File: src/rtl/uart_tx_fifo.sv
// Byte FIFO in front of uart_tx. It buffers system-side writes and issues one
// flag_tx per byte, holding tx_data until the transmitter returns tx_done.
module uart_tx_fifo #(
  parameter int DEPTH = 16,
  parameter int AW    = 4
) (
  input  logic          sysclk,
  input  logic          rst,
  input  logic          wr_en,
  input  logic [7:0]    wr_data,
  output logic          full,
  output logic          empty,
  output logic [AW:0]   count,
  output logic          wr_overflow,
  output logic [7:0]    tx_data,
  output logic          flag_tx,
  input  logic          tx_done,
  output logic          busy
);

  typedef enum logic [1:0] {
    IDLE = 2'd0,
    SEND = 2'd1,
    GAP  = 2'd2
  } state_e;

  localparam logic [AW:0] DEPTH_C = DEPTH[AW:0];

  state_e        state_q, state_d;
  logic [7:0]    mem_q [DEPTH];
  logic [AW-1:0] wr_ptr_q, wr_ptr_d;
  logic [AW-1:0] rd_ptr_q, rd_ptr_d;
  logic [AW:0]   count_q, count_d;
  logic [7:0]    tx_data_q, tx_data_d;
  logic          flag_tx_q, flag_tx_d;
  logic          wr_overflow_q, wr_overflow_d;
  logic          wr_accept;
  logic          pop;

  // Occupancy flags come from the registered count, so a pop in the same
  // cycle never frees room for a write that arrives while full.
  assign full      = (count_q == DEPTH_C);
  assign empty     = (count_q == '0);
  assign wr_accept = wr_en && !full;

  // Frame sequencing: IDLE launches a byte, SEND waits for tx_done, GAP lets
  // uart_tx drop tx_done and settle before the next start pulse.
  always_comb begin
    // NOTE: every signal gets a default before the case so no path infers a latch.
    state_d   = state_q;
    pop       = 1'b0;
    flag_tx_d = 1'b0;
    tx_data_d = tx_data_q;
    unique case (state_q)
      IDLE: begin
        if (!empty) begin
          pop       = 1'b1;
          flag_tx_d = 1'b1;
          tx_data_d = mem_q[rd_ptr_q];
          state_d   = SEND;
        end
      end
      SEND: begin
        if (tx_done) state_d = GAP;
      end
      GAP:     state_d = IDLE;
      default: state_d = IDLE;
    endcase
  end

  always_comb begin
    wr_ptr_d      = wr_ptr_q;
    rd_ptr_d      = rd_ptr_q;
    wr_overflow_d = wr_en && full;
    if (wr_accept) wr_ptr_d = wr_ptr_q + 1'b1;
    if (pop)       rd_ptr_d = rd_ptr_q + 1'b1;
    unique case ({wr_accept, pop})
      2'b10:   count_d = count_q + 1'b1;
      2'b01:   count_d = count_q - 1'b1;
      default: count_d = count_q;
    endcase
  end

  // NOTE: storage has no reset; emptiness is tracked by count, so stale entries are never read.
  always_ff @(posedge sysclk) begin
    if (wr_accept) mem_q[wr_ptr_q] <= wr_data;
  end

  // NOTE: sequential state uses non-blocking assignments so all registers update together.
  always_ff @(posedge sysclk) begin
    if (rst) begin
      state_q       <= IDLE;
      wr_ptr_q      <= '0;
      rd_ptr_q      <= '0;
      count_q       <= '0;
      tx_data_q     <= 8'h00;
      flag_tx_q     <= 1'b0;
      wr_overflow_q <= 1'b0;
    end else begin
      state_q       <= state_d;
      wr_ptr_q      <= wr_ptr_d;
      rd_ptr_q      <= rd_ptr_d;
      count_q       <= count_d;
      tx_data_q     <= tx_data_d;
      flag_tx_q     <= flag_tx_d;
      wr_overflow_q <= wr_overflow_d;
    end
  end

  assign count       = count_q;
  assign tx_data     = tx_data_q;
  assign flag_tx     = flag_tx_q;
  assign wr_overflow = wr_overflow_q;
  assign busy        = (state_q == SEND) || flag_tx_q;

endmodule

File: config.mk
export PLATFORM = ihp-sg13g2
export DESIGN_NAME = uart_tx_fifo
export DESIGN_NICKNAME = d
export VERILOG_FILES = /design/src/rtl/uart_tx_fifo.sv
export SDC_FILE = /design/constraint.sdc
export NUM_CORES = 1
export LEC_CHECK = 0
export ABC_AREA = 1
export ABC_CLOCK_PERIOD_IN_PS = 1600
export BUFFER_PORTS_ARGS = -buffer_cell sg13g2_buf_1
export CAP_MARGIN = 20
export CORE_ASPECT_RATIO = 0.7
export CORE_UTILIZATION = 45
export DETAILED_ROUTE_END_ITERATION = 8
export GPL_TIMING_DRIVEN = 0
export PLACE_DENSITY = 0.72
export SKIP_CTS_REPAIR_TIMING = 1
export SLEW_MARGIN = 20
export SYNTH_ARGS = -nofsm -noshare
export SYNTH_HDL_FRONTEND = slang
export SYNTH_SLANG_ARGS = --single-unit
export TNS_END_PERCENT = 100
File: constraint.sdc
create_clock -name sysclk -period 1.6 [get_ports sysclk]
set_input_delay 0.48 -clock sysclk [delete_from_list [all_inputs] [get_ports sysclk]]
set_output_delay 0.48 -clock sysclk [all_outputs]
set_load 0.03 [all_outputs]
=== Word level (Yosys, flattened, before mapping) ===
Memory sizes are Yosys's and may differ from the RTL's. A register that Yosys moved wholly into a read port is not among the register bits.
Cells that the tools add are included.

* Output and inout port bits: 18
* ROM bits: 0
* Bits of input ports: 12
* Bits in registers: 17
* Memory bits (writable): 128
* Bits in latches: 0
* Logic and storage cells: 35
* Memories: 1

* Bitwise gates (word level): 1
* Shifts and indexed selects: 0
* $mul: 0
* Reductions and logical operators: 9
* Order comparisons: 0
* Divide/modulo/power cells: 0
* Muxes and demuxes: 8
* Equal/unequal tests: 6
* Add/subtract/negate cells: 4

{| class="wikitable"
|+ Memories
! memory !! words !! bits a word !! rd ports !! clocked after Yosys merged registers in !! write ports !! RTL line !! source
|-
| mem_q || 16 || 8 || 1 || 1 || 1 || 30 || <nowiki>logic [7:0] mem_q [DEPTH];</nowiki>
|}

{| class="wikitable"
|+ Operators by type and width
! cell !! count
|-
| 5-bit one-hot mux with 2 select lines || 1
|-
| 4-bit by 1-bit adder with 4-bit output, second input constant || 2
|-
| 5-bit by 1-bit adder with 5-bit output, second input constant || 1
|-
| 5-bit equality test, second input constant || 1
|-
| 5-bit logical NOT || 1
|-
| 5-bit by 1-bit subtractor with 5-bit output, second input constant || 1
|-
| 2-bit by 1-bit equality test with 1-bit output, second input constant || 2
|-
| 1-bit two-way mux || 4
|-
| 2-bit two-way mux || 2
|-
| 2-bit inequality test, second input constant || 2
|-
| 2-bit one-hot mux with 2 select lines || 1
|-
| 2-bit AND reduction || 2
|-
| 2-bit equality test, second input constant || 1
|-
| 1-bit logical AND || 2
|-
| 2-bit logical NOT || 1
|-
| 2-bit nonzero test || 1
|-
| 1-bit logical NOT || 1
|-
| 1-bit logical OR || 1
|-
| 1-bit inverter || 1
|}

=== Longest topological paths before layout ===
Gate-level depths: netlist of the first run.

* Depth in word-level cells: 5
* Gate-level depth with buffers: 13
* Mapped depth without buffers: 13

=== Worst setup path after synthesis of the first run ===
OpenSTA, ideal clock, no wires.

* Path type: reg-to-reg
* Start: register count_q[0], in the netlist count[0]
* End: register count_q[3], in the netlist count[3]
* Buffers on the path: 0
* Data required time: 1.475 ns
* Arrival: 1.166 ns
* Stages on the path, launching flop included: 14
* Library setup time: 0.125 ns
* Period minus slack after synthesis: 1.290 ns
* Slack: 0.310 ns
* Cells stage by stage: dfrbpq_1 -> nor2_2 -> nand2_1 -> nor2b_2 -> nor2b_1 -> nand2_2 -> nand2_2 -> a21oi_2 -> nand2_1 -> nand2_1 -> nand2_1 -> nand2_1 -> nand2_1 -> a21oi_2

* Longest elaborated chain between the ends: 5
* Elaborated cells between the ends (all ways): 12
* Those cells by class: add/sub: 2; eq/ne: 3; mux: 3; reduce/logical: 4

{| class="wikitable"
|+ Ends and longest elaborated chain
! item !! RTL line !! source
|-
| start: declaration || 33 || <nowiki>logic [AW:0] count_q, count_d;</nowiki>
|-
| start signal: assignment || 103 || <nowiki>count_q <= count_d;</nowiki>
|-
| 5-bit logical NOT * || 43 || <nowiki>assign empty = (count_q == '0);</nowiki>
|-
| via empty || 12 || <nowiki>output logic empty,</nowiki>
|-
| 1-bit two-way mux * || 56 || <nowiki>if (!empty) begin</nowiki>
|-
| 1-bit two-way mux * || 54 || <nowiki>unique case (state_q)</nowiki>
|-
| 2-bit by 1-bit equality test with 1-bit output / 2-bit equality test (equally long branches) || 77 || <nowiki>unique case ({wr_accept, pop})</nowiki>
|-
| 5-bit one-hot mux with 2 select lines / 2-bit nonzero test (equally long branches) || - ||
|}

The timed path passes the listed nets; every way through them passes the cells marked *.
A chain may end at the register's enable or synchronous reset.

==> flow_summary.rst, run 1 <==
.. list-table::
   :header-rows: 1

   * - Metric
     - Value
   * - Number of iterations in the first detailed-routing pass
     - 5
   * - Final cycle utilization of the critical path
     - 0.9565
   * - Biggest cell delay along the critical path
     - 0.29 ns
   * - Buffer levels on the longest clock path
     - 3
   * - Share of cells above drive strength 1
     - 0.1177
   * - Antenna cell count
     - 0
   * - Most frequent cells after synthesis
     - 156 x sg13g2_nand2_1, 153 x sg13g2_dfrbpq_1, 141 x sg13g2_o21ai_1
   * - Pins over their fanout limit
     - 1
   * - Post-layout instance count excluding filler cells
     - 1096
   * - Final setup violation count
     - 0
   * - Post-place setup slack
     - -0.2515 ns
   * - Placed Cells incl. Taps
     - 1025
   * - Shortest period the worst path allows
     - 1.530 ns
   * - Die outline area
     - 0.04233 mm^2
   * - Cell area after placement
     - 0.01471 mm^2
   * - Setup crit end kind
     - flop
   * - Netlist area before placement
     - 0.01305 mm^2
   * - Detailed-route wire length per cell
     - 28.36 um
   * - Leftover overflow at the end of global routing
     - 0
   * - Count of filler cells inserted in the layout
     - 1528
   * - Number of flip-flops and latches in the synthesized netlist
     - 153
   * - Detailed Place HPWL
     - 23910 um
   * - HP Class
     - in -> reg
   * - CP Buf/Inv Count
     - 4
   * - Outcome
     - complete, but fails checks
   * - Total routing usage reported by global routing
     - 0.09799
   * - Layout Nets
     - 1103
   * - H-tree levels
     - 5
   * - Via-to-Cell Ratio
     - 5.820
   * - Most area-hungry cell type in the Yosys netlist
     - sg13g2_dfrbpq_1
   * - Cts bufs inserted
     - 49
   * - Relative area change from synthesis to final layout
     - 26.25%
   * - Main synth FF type
     - sg13g2_dfrbpq_1
   * - Number of warnings issued by yosys
     - 1
   * - Routed vias
     - 6379
   * - Hold Worst Slack
     - 0.2810 ns
   * - Number of instances in the synthesized netlist
     - 796
   * - Mean Syn Cell Area
     - 16.39 um^2
   * - Number of global-route vias before repair
     - 6486
   * - Sinks on the clock net
     - 153
   * - Number of cell rows
     - 37
   * - Clock tree root driver cell
     - sg13g2_buf_8
   * - Most numerous cell on the critical path
     - sg13g2_buf_1
   * - Core region area
     - 0.02840 mm^2
   * - Final setup slack of the worst path
     - 0.06963 ns
   * - Failing checks
     - fanout limit
   * - Share of the yosys chip area belonging to registers
     - 0.5744
   * - Critical-path cell with the highest stage delay
     - sg13g2_buf_1
   * - Die outline height
     - 177.5 um
   * - Peak fanout along the critical path
     - 8
   * - Static power due to leakage
     - 836.6 nW
   * - Count of cell types in the netlist
     - 27
   * - DRT iter0 DRCs
     - 457
   * - Well-Tap Cells
     - 0
   * - CP Data Arrival Time
     - 1.77 ns
   * - IO buf count
     - 28
   * - Maximum clock frequency
     - 653.4 MHz
   * - Fin. Hold Viols
     - 0
   * - Worst Setup Start Kind
     - flop
   * - Setup TNS Final
     - 0 ns
   * - Crit path cell chain
     - inv_1, buf_1, buf_1, buf_1, nand2b_1, nand3_1, a21oi_1, a22oi_1, a21oi_1
   * - Number of antenna violations at the first check in global routing
     - 0
   * - Peak VDD IR
     - 14.64 mV
   * - Number of max-slew violations in the final report
     - 0
   * - Post-route DRC
     - 0
   * - First-pass GRT wire length
     - 46390 um
   * - TritonCTS clock tree
     - built
   * - CP required
     - 1.84 ns
   * - Worst path top cell family by delay
     - buffers and inverters
   * - Count of pins on the block boundary
     - 30
   * - Antenna-violating nets left
     - 0
   * - Cells taking the most area after synthesis
     - sg13g2_dfrbpq_1 57%, sg13g2_o21ai_1 9.8%, sg13g2_nand2_1 8.7%
   * - Startpoint-to-endpoint class of the critical path
     - reg -> reg
   * - Maxcap violations
     - 0
   * - Power density of the placed cells
     - 774.7 mW/mm^2
   * - Cell with the most instances after synthesis
     - sg13g2_nand2_1
   * - Horizontal die dimension
     - 238.5 um
   * - Worst Max-Slew Pin Slew
     - 0.4133 ns
   * - Clock transition at the registers of the reported paths
     - 0.03 ns
   * - Portion of synthesized cell area occupied by the leading cell type
     - 0.5744
   * - Total length of routed wires
     - 31080 um
   * - Max-slew headroom at the worst pin
     - 0.8352
   * - Pin count of the biggest net entering global routing
     - 17
   * - Weighted congestion reported at the end of routability-driven placement
     - 0.4631
   * - Clock Skew
     - 0.006430 ns
   * - Source-to-sink clock delay at the later pin of the worst-skew pair
     - 0.37 ns
   * - Final standard cell area without fillers
     - 0.01647 mm^2
   * - Effective utilization at floorplan
     - 0.4595
## routing by layer
layer	vias to the layer above	part of all wire	wire length, um	global-route usage
Metal1	3242	-	-	-
Metal2	2914	0.45	14000	0.2123
Metal4	6	0.040	1232	0.001593
Metal5	-	0.0011	35	0
Metal3	217	0.51	15810	0.1809
## final timing paths
path	startpoint	endpoint	slack, ns	cells past startpoint
setup / recovery	rd_ptr_q[0]	tx_data[6]	0.07	9
hold / removal	tx_done	state_q[1]	0.28	3
hold reg to reg	mem_q[13][7]	mem_q[13][7]	0.29	2
setup reg to reg	rd_ptr_q[0]	tx_data[6]	0.07	9
## registers in the layout, indices dropped and copies added, names as in the netlist
signal and flops:
flag_tx 1, wr_overflow 1, count 5, tx_data 8, rd_ptr_q 4, mem_q 128
state_q 2, wr_ptr_q 4
## logic make-up (layout without fill, tap and decap cells)
kind of cell	after synthesis	after routing	share of synthesized area
compound gates	216	216	0.1572
xor+xnor	3	3	0.003337
buf+inv	85	233	0.04964
flops	153	153	0.5744
other cells	1	153	0.0005562
simple gates	338	338	0.2148
## final cells by class
| cell class | count | area (um^2) | share of cell area |
|---|---|---|---|
| sequential | 153 | 7495 | 0.4550 |
| multi-input combinational | 557 | 4926 | 0.2990 |
| clock buffer | 49 | 1504 | 0.09130 |
| tie | 153 | 1110 | 0.06740 |
| timing repair buffer | 92 | 740.3 | 0.04493 |
| buffer | 50 | 464.5 | 0.02819 |
| inverter | 35 | 196.0 | 0.01189 |
| clock inverter | 7 | 38.10 | 0.002313 |
## where the power goes
group          total, mW  internal (mW)  switching [mW]
registers           5.94           5.76           0.176
logic               2.49          0.794            1.69
clock network       4.34           2.98            1.36
## layout by cell type (no fill, tap or decap), types with 31 or more instances in the layout
master           count
sg13g2_tiehi       153
sg13g2_inv_1        39
sg13g2_nand2b_1     51
sg13g2_nand3_1      58
sg13g2_nor2_1       31
sg13g2_o21ai_1     141
sg13g2_nand2_1     156
sg13g2_a21oi_1      50
sg13g2_buf_8        36
sg13g2_dfrbpq_1    153
sg13g2_buf_1       100
## worst reg2reg max path, stage by stage, from the launching register on
cell and delay, ns:
sg13g2_dfrbpq_1 0.22, sg13g2_inv_1 0.06, sg13g2_buf_1 0.11, sg13g2_buf_1 0.14, sg13g2_buf_1 0.29, sg13g2_nand2b_1 0.11, sg13g2_nand3_1 0.07, sg13g2_a21oi_1 0.13
sg13g2_a22oi_1 0.18, sg13g2_a21oi_1 0.09
## metrics by stage
stage / utilization / power (mW)
after floorplan: - / 7.398
after global placement: 0.5055 / 8.147
after detailed placement: 0.5181 / 8.307
after CTS: 0.5724 / 12.62
after global routing: 0.5802 / 13.19
final: 0.5802 / 12.76
(Power assumes the default switching activity.)
==> run 2: changes to the inputs <==
--- a/config.mk
+++ b/config.mk
@@ -11,6 +11,7 @@
 export CAP_MARGIN = 20
 export CORE_ASPECT_RATIO = 0.7
 export CORE_UTILIZATION = 45
+export CTS_BUF_LIST = sg13g2_buf_8
 export DETAILED_ROUTE_END_ITERATION = 8
 export GPL_TIMING_DRIVEN = 0
 export PLACE_DENSITY = 0.72
==> run 2 against run 1 <==
The run still ends with fanout limit unresolved; clock-buffer cell count unchanged; clock skew increased by 0.0010 ns; critical path type is now reg -> out; core utilization decreased by 1.3 points; setup slack improved by 0.012 ns; first-iteration DRC count decreased by 7.9%; sequential share of layout area increased by 1.1 points.
==> flow_summary.rst, run 2 (synthesized netlist as in run 1, its figures left out) <==
.. list-table::
   :header-rows: 1

   * - Metric
     - Value
   * - Outcome
     - complete, but fails checks
   * - Failing checks
     - fanout limit
   * - Count of filler cells inserted in the layout
     - 1569
   * - Cts bufs inserted
     - 49
   * - Fin. Hold Viols
     - 0
   * - Final setup slack of the worst path
     - 0.08138 ns
   * - Peak fanout along the critical path
     - 5
   * - Cell depth of the worst flop-to-flop path
     - 11
   * - H-tree levels
     - 5
   * - Critical-path cell with the highest stage delay
     - sg13g2_dfrbpq_1
   * - Share of cells above drive strength 1
     - 0.1142
   * - Detailed Place HPWL
     - 23910 um
   * - Commonest cells after routing, fill and taps aside
     - 156 x sg13g2_nand2_1, 153 x sg13g2_dfrbpq_1, 153 x sg13g2_tiehi
   * - Die outline area
     - 0.04233 mm^2
   * - Effective utilization at floorplan
     - 0.4595
   * - HP Class
     - reg -> reg
   * - TritonCTS clock tree
     - built
   * - Number of antenna violations at the first check in global routing
     - 0
   * - Final cycle utilization of the critical path
     - 0.9491
   * - Placed Cells incl. Taps
     - 1025
   * - Reg-to-reg setup timing slack
     - 0.09 ns
   * - Number of max-slew violations in the final report
     - 0
   * - Setup crit end kind
     - output port
   * - Post-layout instance count excluding filler cells
     - 1095
   * - IO buf count
     - 28
   * - Layout Nets
     - 1102
   * - Crit path cell chain
     - nor2_2, nand3_1, inv_1, buf_1
   * - Maximum clock frequency
     - 658.5 MHz
   * - Power density of the placed cells
     - 738.2 mW/mm^2
   * - Clock Skew
     - 0.007461 ns
   * - Biggest cell delay along the critical path
     - 0.23 ns
   * - Max-slew headroom at the worst pin
     - 0.8382
   * - Min-Delay Path Depth
     - 2
   * - Final setup violation count
     - 0
   * - Buffer levels on the longest clock path
     - 3
   * - Antenna cell count
     - 0
   * - Antenna-violating nets left
     - 0
   * - DRT iter0 DRCs
     - 421
   * - Total routing usage reported by global routing
     - 0.09728
   * - Source-to-sink clock delay at the later pin of the worst-skew pair
     - 0.31 ns
   * - Post-route DRC
     - 0
   * - Well-Tap Cells
     - 0
   * - Endpoint, Worst Hold
     - mem_q[13][7]
   * - Setup repair after global routing missed its margin
     - yes
   * - Clock transition at the registers of the reported paths
     - 0.02 ns
   * - Routed vias
     - 6305
   * - Sequential cell area
     - 0.007495 mm^2
   * - CP required
     - 1.12 ns
   * - Horizontal die dimension
     - 238.5 um
   * - Count of pins on the block boundary
     - 30
   * - Worst path top cell family by delay
     - buffers and inverters
   * - Clock tree root driver cell
     - sg13g2_buf_8
   * - Relative area change from synthesis to final layout
     - 23.37%
   * - Reg-to-reg startpoint
     - rd_ptr_q[0]
   * - Area of combinational cells with multiple inputs
     - 0.004915 mm^2
   * - CP Data Arrival Time
     - 1.04 ns
   * - Cell area after placement
     - 0.01471 mm^2
   * - Final standard cell area without fillers
     - 0.01610 mm^2
   * - Capturing point of the worst reg2reg path
     - tx_data[5]
   * - Number of iterations in the first detailed-routing pass
     - 4
   * - Total length of routed wires
     - 30850 um
   * - Most common cell after layout, fill and taps aside
     - sg13g2_nand2_1
   * - Sinks on the clock net
     - 153
   * - Worst Max-Slew Pin Slew
     - 0.4056 ns
   * - Detailed-route wire length per cell
     - 28.17 um
   * - Largest Register
     - mem_q
   * - Core region area
     - 0.02840 mm^2
   * - Worst Setup Start Kind
     - flop
   * - Flip-flop count of the largest register, all copies and words added
     - 128
   * - Number of global-route vias before repair
     - 6449
   * - Shortest period the worst path allows
     - 1.519 ns
   * - Leftover overflow at the end of global routing
     - 0
   * - Pins over their fanout limit
     - 1
   * - CP Buf/Inv Count
     - 2
   * - Weighted congestion reported at the end of routability-driven placement
     - 0.4631
   * - Post-place setup slack
     - -0.2515 ns
   * - Peak VDD IR
     - 14.56 mV
   * - Maxcap violations
     - 0
   * - Die outline height
     - 177.5 um
   * - Pin count of the biggest net entering global routing
     - 17
   * - Static power due to leakage
     - 846.6 nW
   * - Startpoint-to-endpoint class of the critical path
     - reg -> out
   * - Number of cell rows
     - 37
   * - Via-to-Cell Ratio
     - 5.758
   * - Worst Min Path Start
     - mem_q[13][7]
   * - First-pass GRT wire length
     - 46140 um
   * - Number of gates on the worst path with buffers counted
     - 4
[run 2: worst max path at each step]
stage	from	to	slack [ns]
finish	count[0]	full	0.08
global route	count[0]	tx_data[3]	-0.0005
CTS	rd_ptr_q[0]	tx_data[5]	-0.26
detailed placement	rd_ptr_q[0]	tx_data[5]	-0.25
global placement	wr_en	mem_q[14][7]	-0.04
floorplan	count[0]	count[3]	0.31
[run 2: worst register-to-register path: stages, from the launching register on]
cell and delay, ns:
sg13g2_dfrbpq_1 0.23, sg13g2_buf_2 0.13, sg13g2_buf_4 0.13, sg13g2_buf_4 0.13, sg13g2_buf_4 0.15, sg13g2_nand2b_1 0.07
sg13g2_nand3_1 0.06, sg13g2_nand3_1 0.12, sg13g2_nand3_1 0.15, sg13g2_a21oi_2 0.10, sg13g2_a21oi_1 0.08, sg13g2_nor2_1 0.04
[run 2: final cells by class]
| cell class | instances | area share |
|---|---|---|
| buffer | 50 | 0.02874 |
| clock buffer | 49 | 0.07179 |
| clock inverter | 7 | 0.002367 |
| inverter | 35 | 0.01217 |
| multi-input combinational | 557 | 0.3053 |
| sequential | 153 | 0.4656 |
| tie | 153 | 0.06897 |
| timing repair buffer | 91 | 0.04508 |
[run 2: metrics by stage]
| step | TNS (ns) | hold WS [ns] | util | total power, mW |
|---|---|---|---|---|
| 3_3_place_gp | -0.6178 | 0.2752 | 0.5055 | 8.147 |
| 6_report | 0 | 0.2874 | 0.5669 | 11.88 |
| 5_1_grt | -0.0005279 | 0.3000 | 0.5669 | 12.31 |
| 3_5_place_dp | -8.696 | 0.2805 | 0.5181 | 8.307 |
| 4_1_cts | -1.469 | 0.2879 | 0.5601 | 11.76 |
| 2_1_floorplan | 0 | 0.2656 | - | 7.398 |
[run 2: power breakdown]
part / internal [mW] / switching (mW)
clock: 2.25 / 1.23
combinational: 0.787 / 1.67
sequential: 5.76 / 0.174
[run 2: metal layers]
metal	routed length, um	global-route usage	part of all wire
Metal2	14120	0.2099	0.46
Metal3	15720	0.1797	0.51
Metal4	943	0.002231	0.031
Metal5	63	0	0.0020
==> run 3: changes to the inputs <==
--- a/config.mk
+++ b/config.mk
@@ -13,7 +13,6 @@
 export CORE_UTILIZATION = 45
 export CTS_BUF_LIST = sg13g2_buf_8
 export DETAILED_ROUTE_END_ITERATION = 8
-export GPL_TIMING_DRIVEN = 0
 export PLACE_DENSITY = 0.72
 export SKIP_CTS_REPAIR_TIMING = 1
 export SLEW_MARGIN = 20
==> run 3 against run 2 <==
The flow still finishes with violations (fanout limit); sequential share of layout area up 0.47 points; setup slack better by 0.036 ns; cell count down 1.7%; clock skew about the same; maximum frequency up 2.4%; flip-flop and latch count unchanged; global-route usage down 1.5 points; clock-buffer cell count unchanged; via count down 5.2%; clock power down 1%; core utilization down 0.56 points; total power down 2.3%; critical endpoint unchanged; highest routed layer is now Metal4.
==> flow_summary.rst, run 3 (synthesized netlist as in run 1, its figures left out) <==
.. list-table::
   :header-rows: 1

   * - Metric
     - Value
   * - Flip-flop count of the largest register, all copies and words added
     - 128
   * - Pin count of the biggest net entering global routing
     - 17
   * - Crit path cell chain
     - nor2_2, nand3_1, inv_1, buf_2
   * - Setup crit end kind
     - output port
   * - Most common cell after layout, fill and taps aside
     - sg13g2_nand2_1
   * - Post-route DRC
     - 0
   * - Share of cells above drive strength 1
     - 0.1078
   * - First-pass GRT wire length
     - 39950 um
   * - Power after layout
     - 11.61 mW
   * - Biggest cell delay along the critical path
     - 0.24 ns
   * - Count of pins on the block boundary
     - 30
   * - Die outline area
     - 0.04233 mm^2
   * - Outcome
     - complete, but fails checks
   * - Hold Worst Slack
     - 0.2856 ns
   * - Power density of the placed cells
     - 728.5 mW/mm^2
   * - Clock tree root driver cell
     - sg13g2_buf_8
   * - Placed Cells incl. Taps
     - 1020
   * - Utilization after layout
     - 0.5613
   * - Routed vias
     - 5976
   * - H-tree levels
     - 5
   * - Number of max-slew violations in the final report
     - 0
   * - Highest Signal Layer
     - Metal4
   * - Final setup slack of the worst path
     - 0.1174 ns
   * - Total length of routed wires
     - 25650 um
   * - Core region area
     - 0.02840 mm^2
   * - Fin. Hold Viols
     - 0
   * - Antenna cell count
     - 0
   * - Buffer levels on the longest clock path
     - 3
   * - Wl on Metal2
     - 12010 um
   * - Source-to-sink clock delay at the later pin of the worst-skew pair
     - 0.30 ns
   * - Critical Path Source
     - count[3]
   * - Sinks on the clock net
     - 153
   * - CP required
     - 1.12 ns
   * - Antenna-violating nets left
     - 0
   * - CP Buf/Inv Count
     - 2
   * - Setup repair after global routing missed its margin
     - no
   * - Shortest period the worst path allows
     - 1.483 ns
   * - Worst Setup Start Kind
     - flop
   * - Pins over their fanout limit
     - 1
   * - Clock Skew
     - 0.007602 ns
   * - Final cycle utilization of the critical path
     - 0.9266
   * - Well-Tap Cells
     - 0
   * - Cell area after placement
     - 0.01474 mm^2
   * - Number of cell rows
     - 37
   * - DRT iter0 DRCs
     - 260
   * - Static power due to leakage
     - 862.4 nW
   * - Maximum clock frequency
     - 674.5 MHz
   * - IO buf count
     - 29
   * - Worst Max-Slew Pin Slew
     - 0.4349 ns
   * - Number of global-route vias before repair
     - 6195
   * - Detailed Place HPWL
     - 19710 um
   * - Relative area change from synthesis to final layout
     - 22.15%
   * - Final standard cell area without fillers
     - 0.01594 mm^2
   * - Commonest cells after routing, fill and taps aside
     - 156 x sg13g2_nand2_1, 153 x sg13g2_dfrbpq_1, 153 x sg13g2_tiehi
   * - Clock transition at the registers of the reported paths
     - 0.02 ns
   * - Peak fanout along the critical path
     - 5
   * - Effective utilization at floorplan
     - 0.4595
   * - Setup TNS Final
     - 0 ns
   * - Routed Metal3 length
     - 13040 um
   * - Die outline height
     - 177.5 um
   * - Weighted congestion reported at the end of routability-driven placement
     - 0.4651
   * - Length of routed Metal4 wiring
     - 594 um
   * - Startpoint-to-endpoint class of the critical path
     - reg -> out
   * - Critical-path cell with the highest stage delay
     - sg13g2_dfrbpq_1
   * - Largest Register
     - mem_q
   * - Reg-to-reg startpoint
     - count[3]
   * - Worst Min Path Start
     - mem_q[8][7]
   * - Count of filler cells inserted in the layout
     - 1539
   * - Maxcap violations
     - 0
   * - Cts bufs inserted
     - 49
   * - Detailed-route wire length per cell
     - 23.83 um
   * - TritonCTS clock tree
     - built
   * - Number of iterations in the first detailed-routing pass
     - 4
   * - Layout Nets
     - 1083
   * - Peak VDD IR
     - 17.37 mV
   * - Worst path top cell family by delay
     - flip-flops
   * - Number of antenna violations at the first check in global routing
     - 0
   * - Post-place setup slack
     - 0.09337 ns
   * - Failing checks
     - fanout limit
   * - HP Class
     - reg -> reg
   * - Horizontal die dimension
     - 238.5 um
   * - Via-to-Cell Ratio
     - 5.554
   * - Final setup violation count
     - 0
   * - Leftover overflow at the end of global routing
     - 0
   * - Post-layout instance count excluding filler cells
     - 1076
   * - CP Data Arrival Time
     - 1.00 ns
   * - Max-slew headroom at the worst pin
     - 0.8266
   * - Total routing usage reported by global routing
     - 0.08231
==> run 3: power breakdown <==
group / internal (mW) / switching (mW) / total, mW
Sequential: 5.76 / 0.180 / 5.94
Combinational: 0.757 / 1.47 / 2.23
Clock: 2.25 / 1.19 / 3.44
==> run 3: tightest hold or removal path, cell delays in order (launching register included) <==
cell and delay, ns:
sg13g2_dfrbpq_1 0.17, sg13g2_nand2_1 0.04, sg13g2_o21ai_1 0.04
==> run 3: final cells by class <==
| type | count | area, um^2 | area share |
|---|---|---|---|
| flip-flops and latches | 153 | 7495 | 0.4702 |
| multi-input cells | 557 | 4903 | 0.3076 |
| clock buffers | 49 | 1156 | 0.07251 |
| tie cells | 153 | 1110 | 0.06966 |
| repair buffers | 122 | 1041 | 0.06534 |
| inverters | 35 | 196.0 | 0.01229 |
| clock inverters | 7 | 38.10 | 0.002390 |
==> run 3: metal layers <==
metal / track usage / vias to the layer above
Metal5: 0 / -
Metal4: 0.0002124 / 0
Metal3: 0.1521 / 113
Metal2: 0.1792 / 2655
Metal1: - / 3208
==> run 3: worst paths after layout <==
| check | end | slack (ns) | depth (start not counted) |
|---|---|---|---|
| worst min-delay path | mem_q[8][7] | 0.29 | 2 |
| worst max register to register | count[4] | 0.16 | 11 |
| worst max-delay path | full | 0.12 | 4 |
| worst min register to register | mem_q[8][7] | 0.29 | 2 |
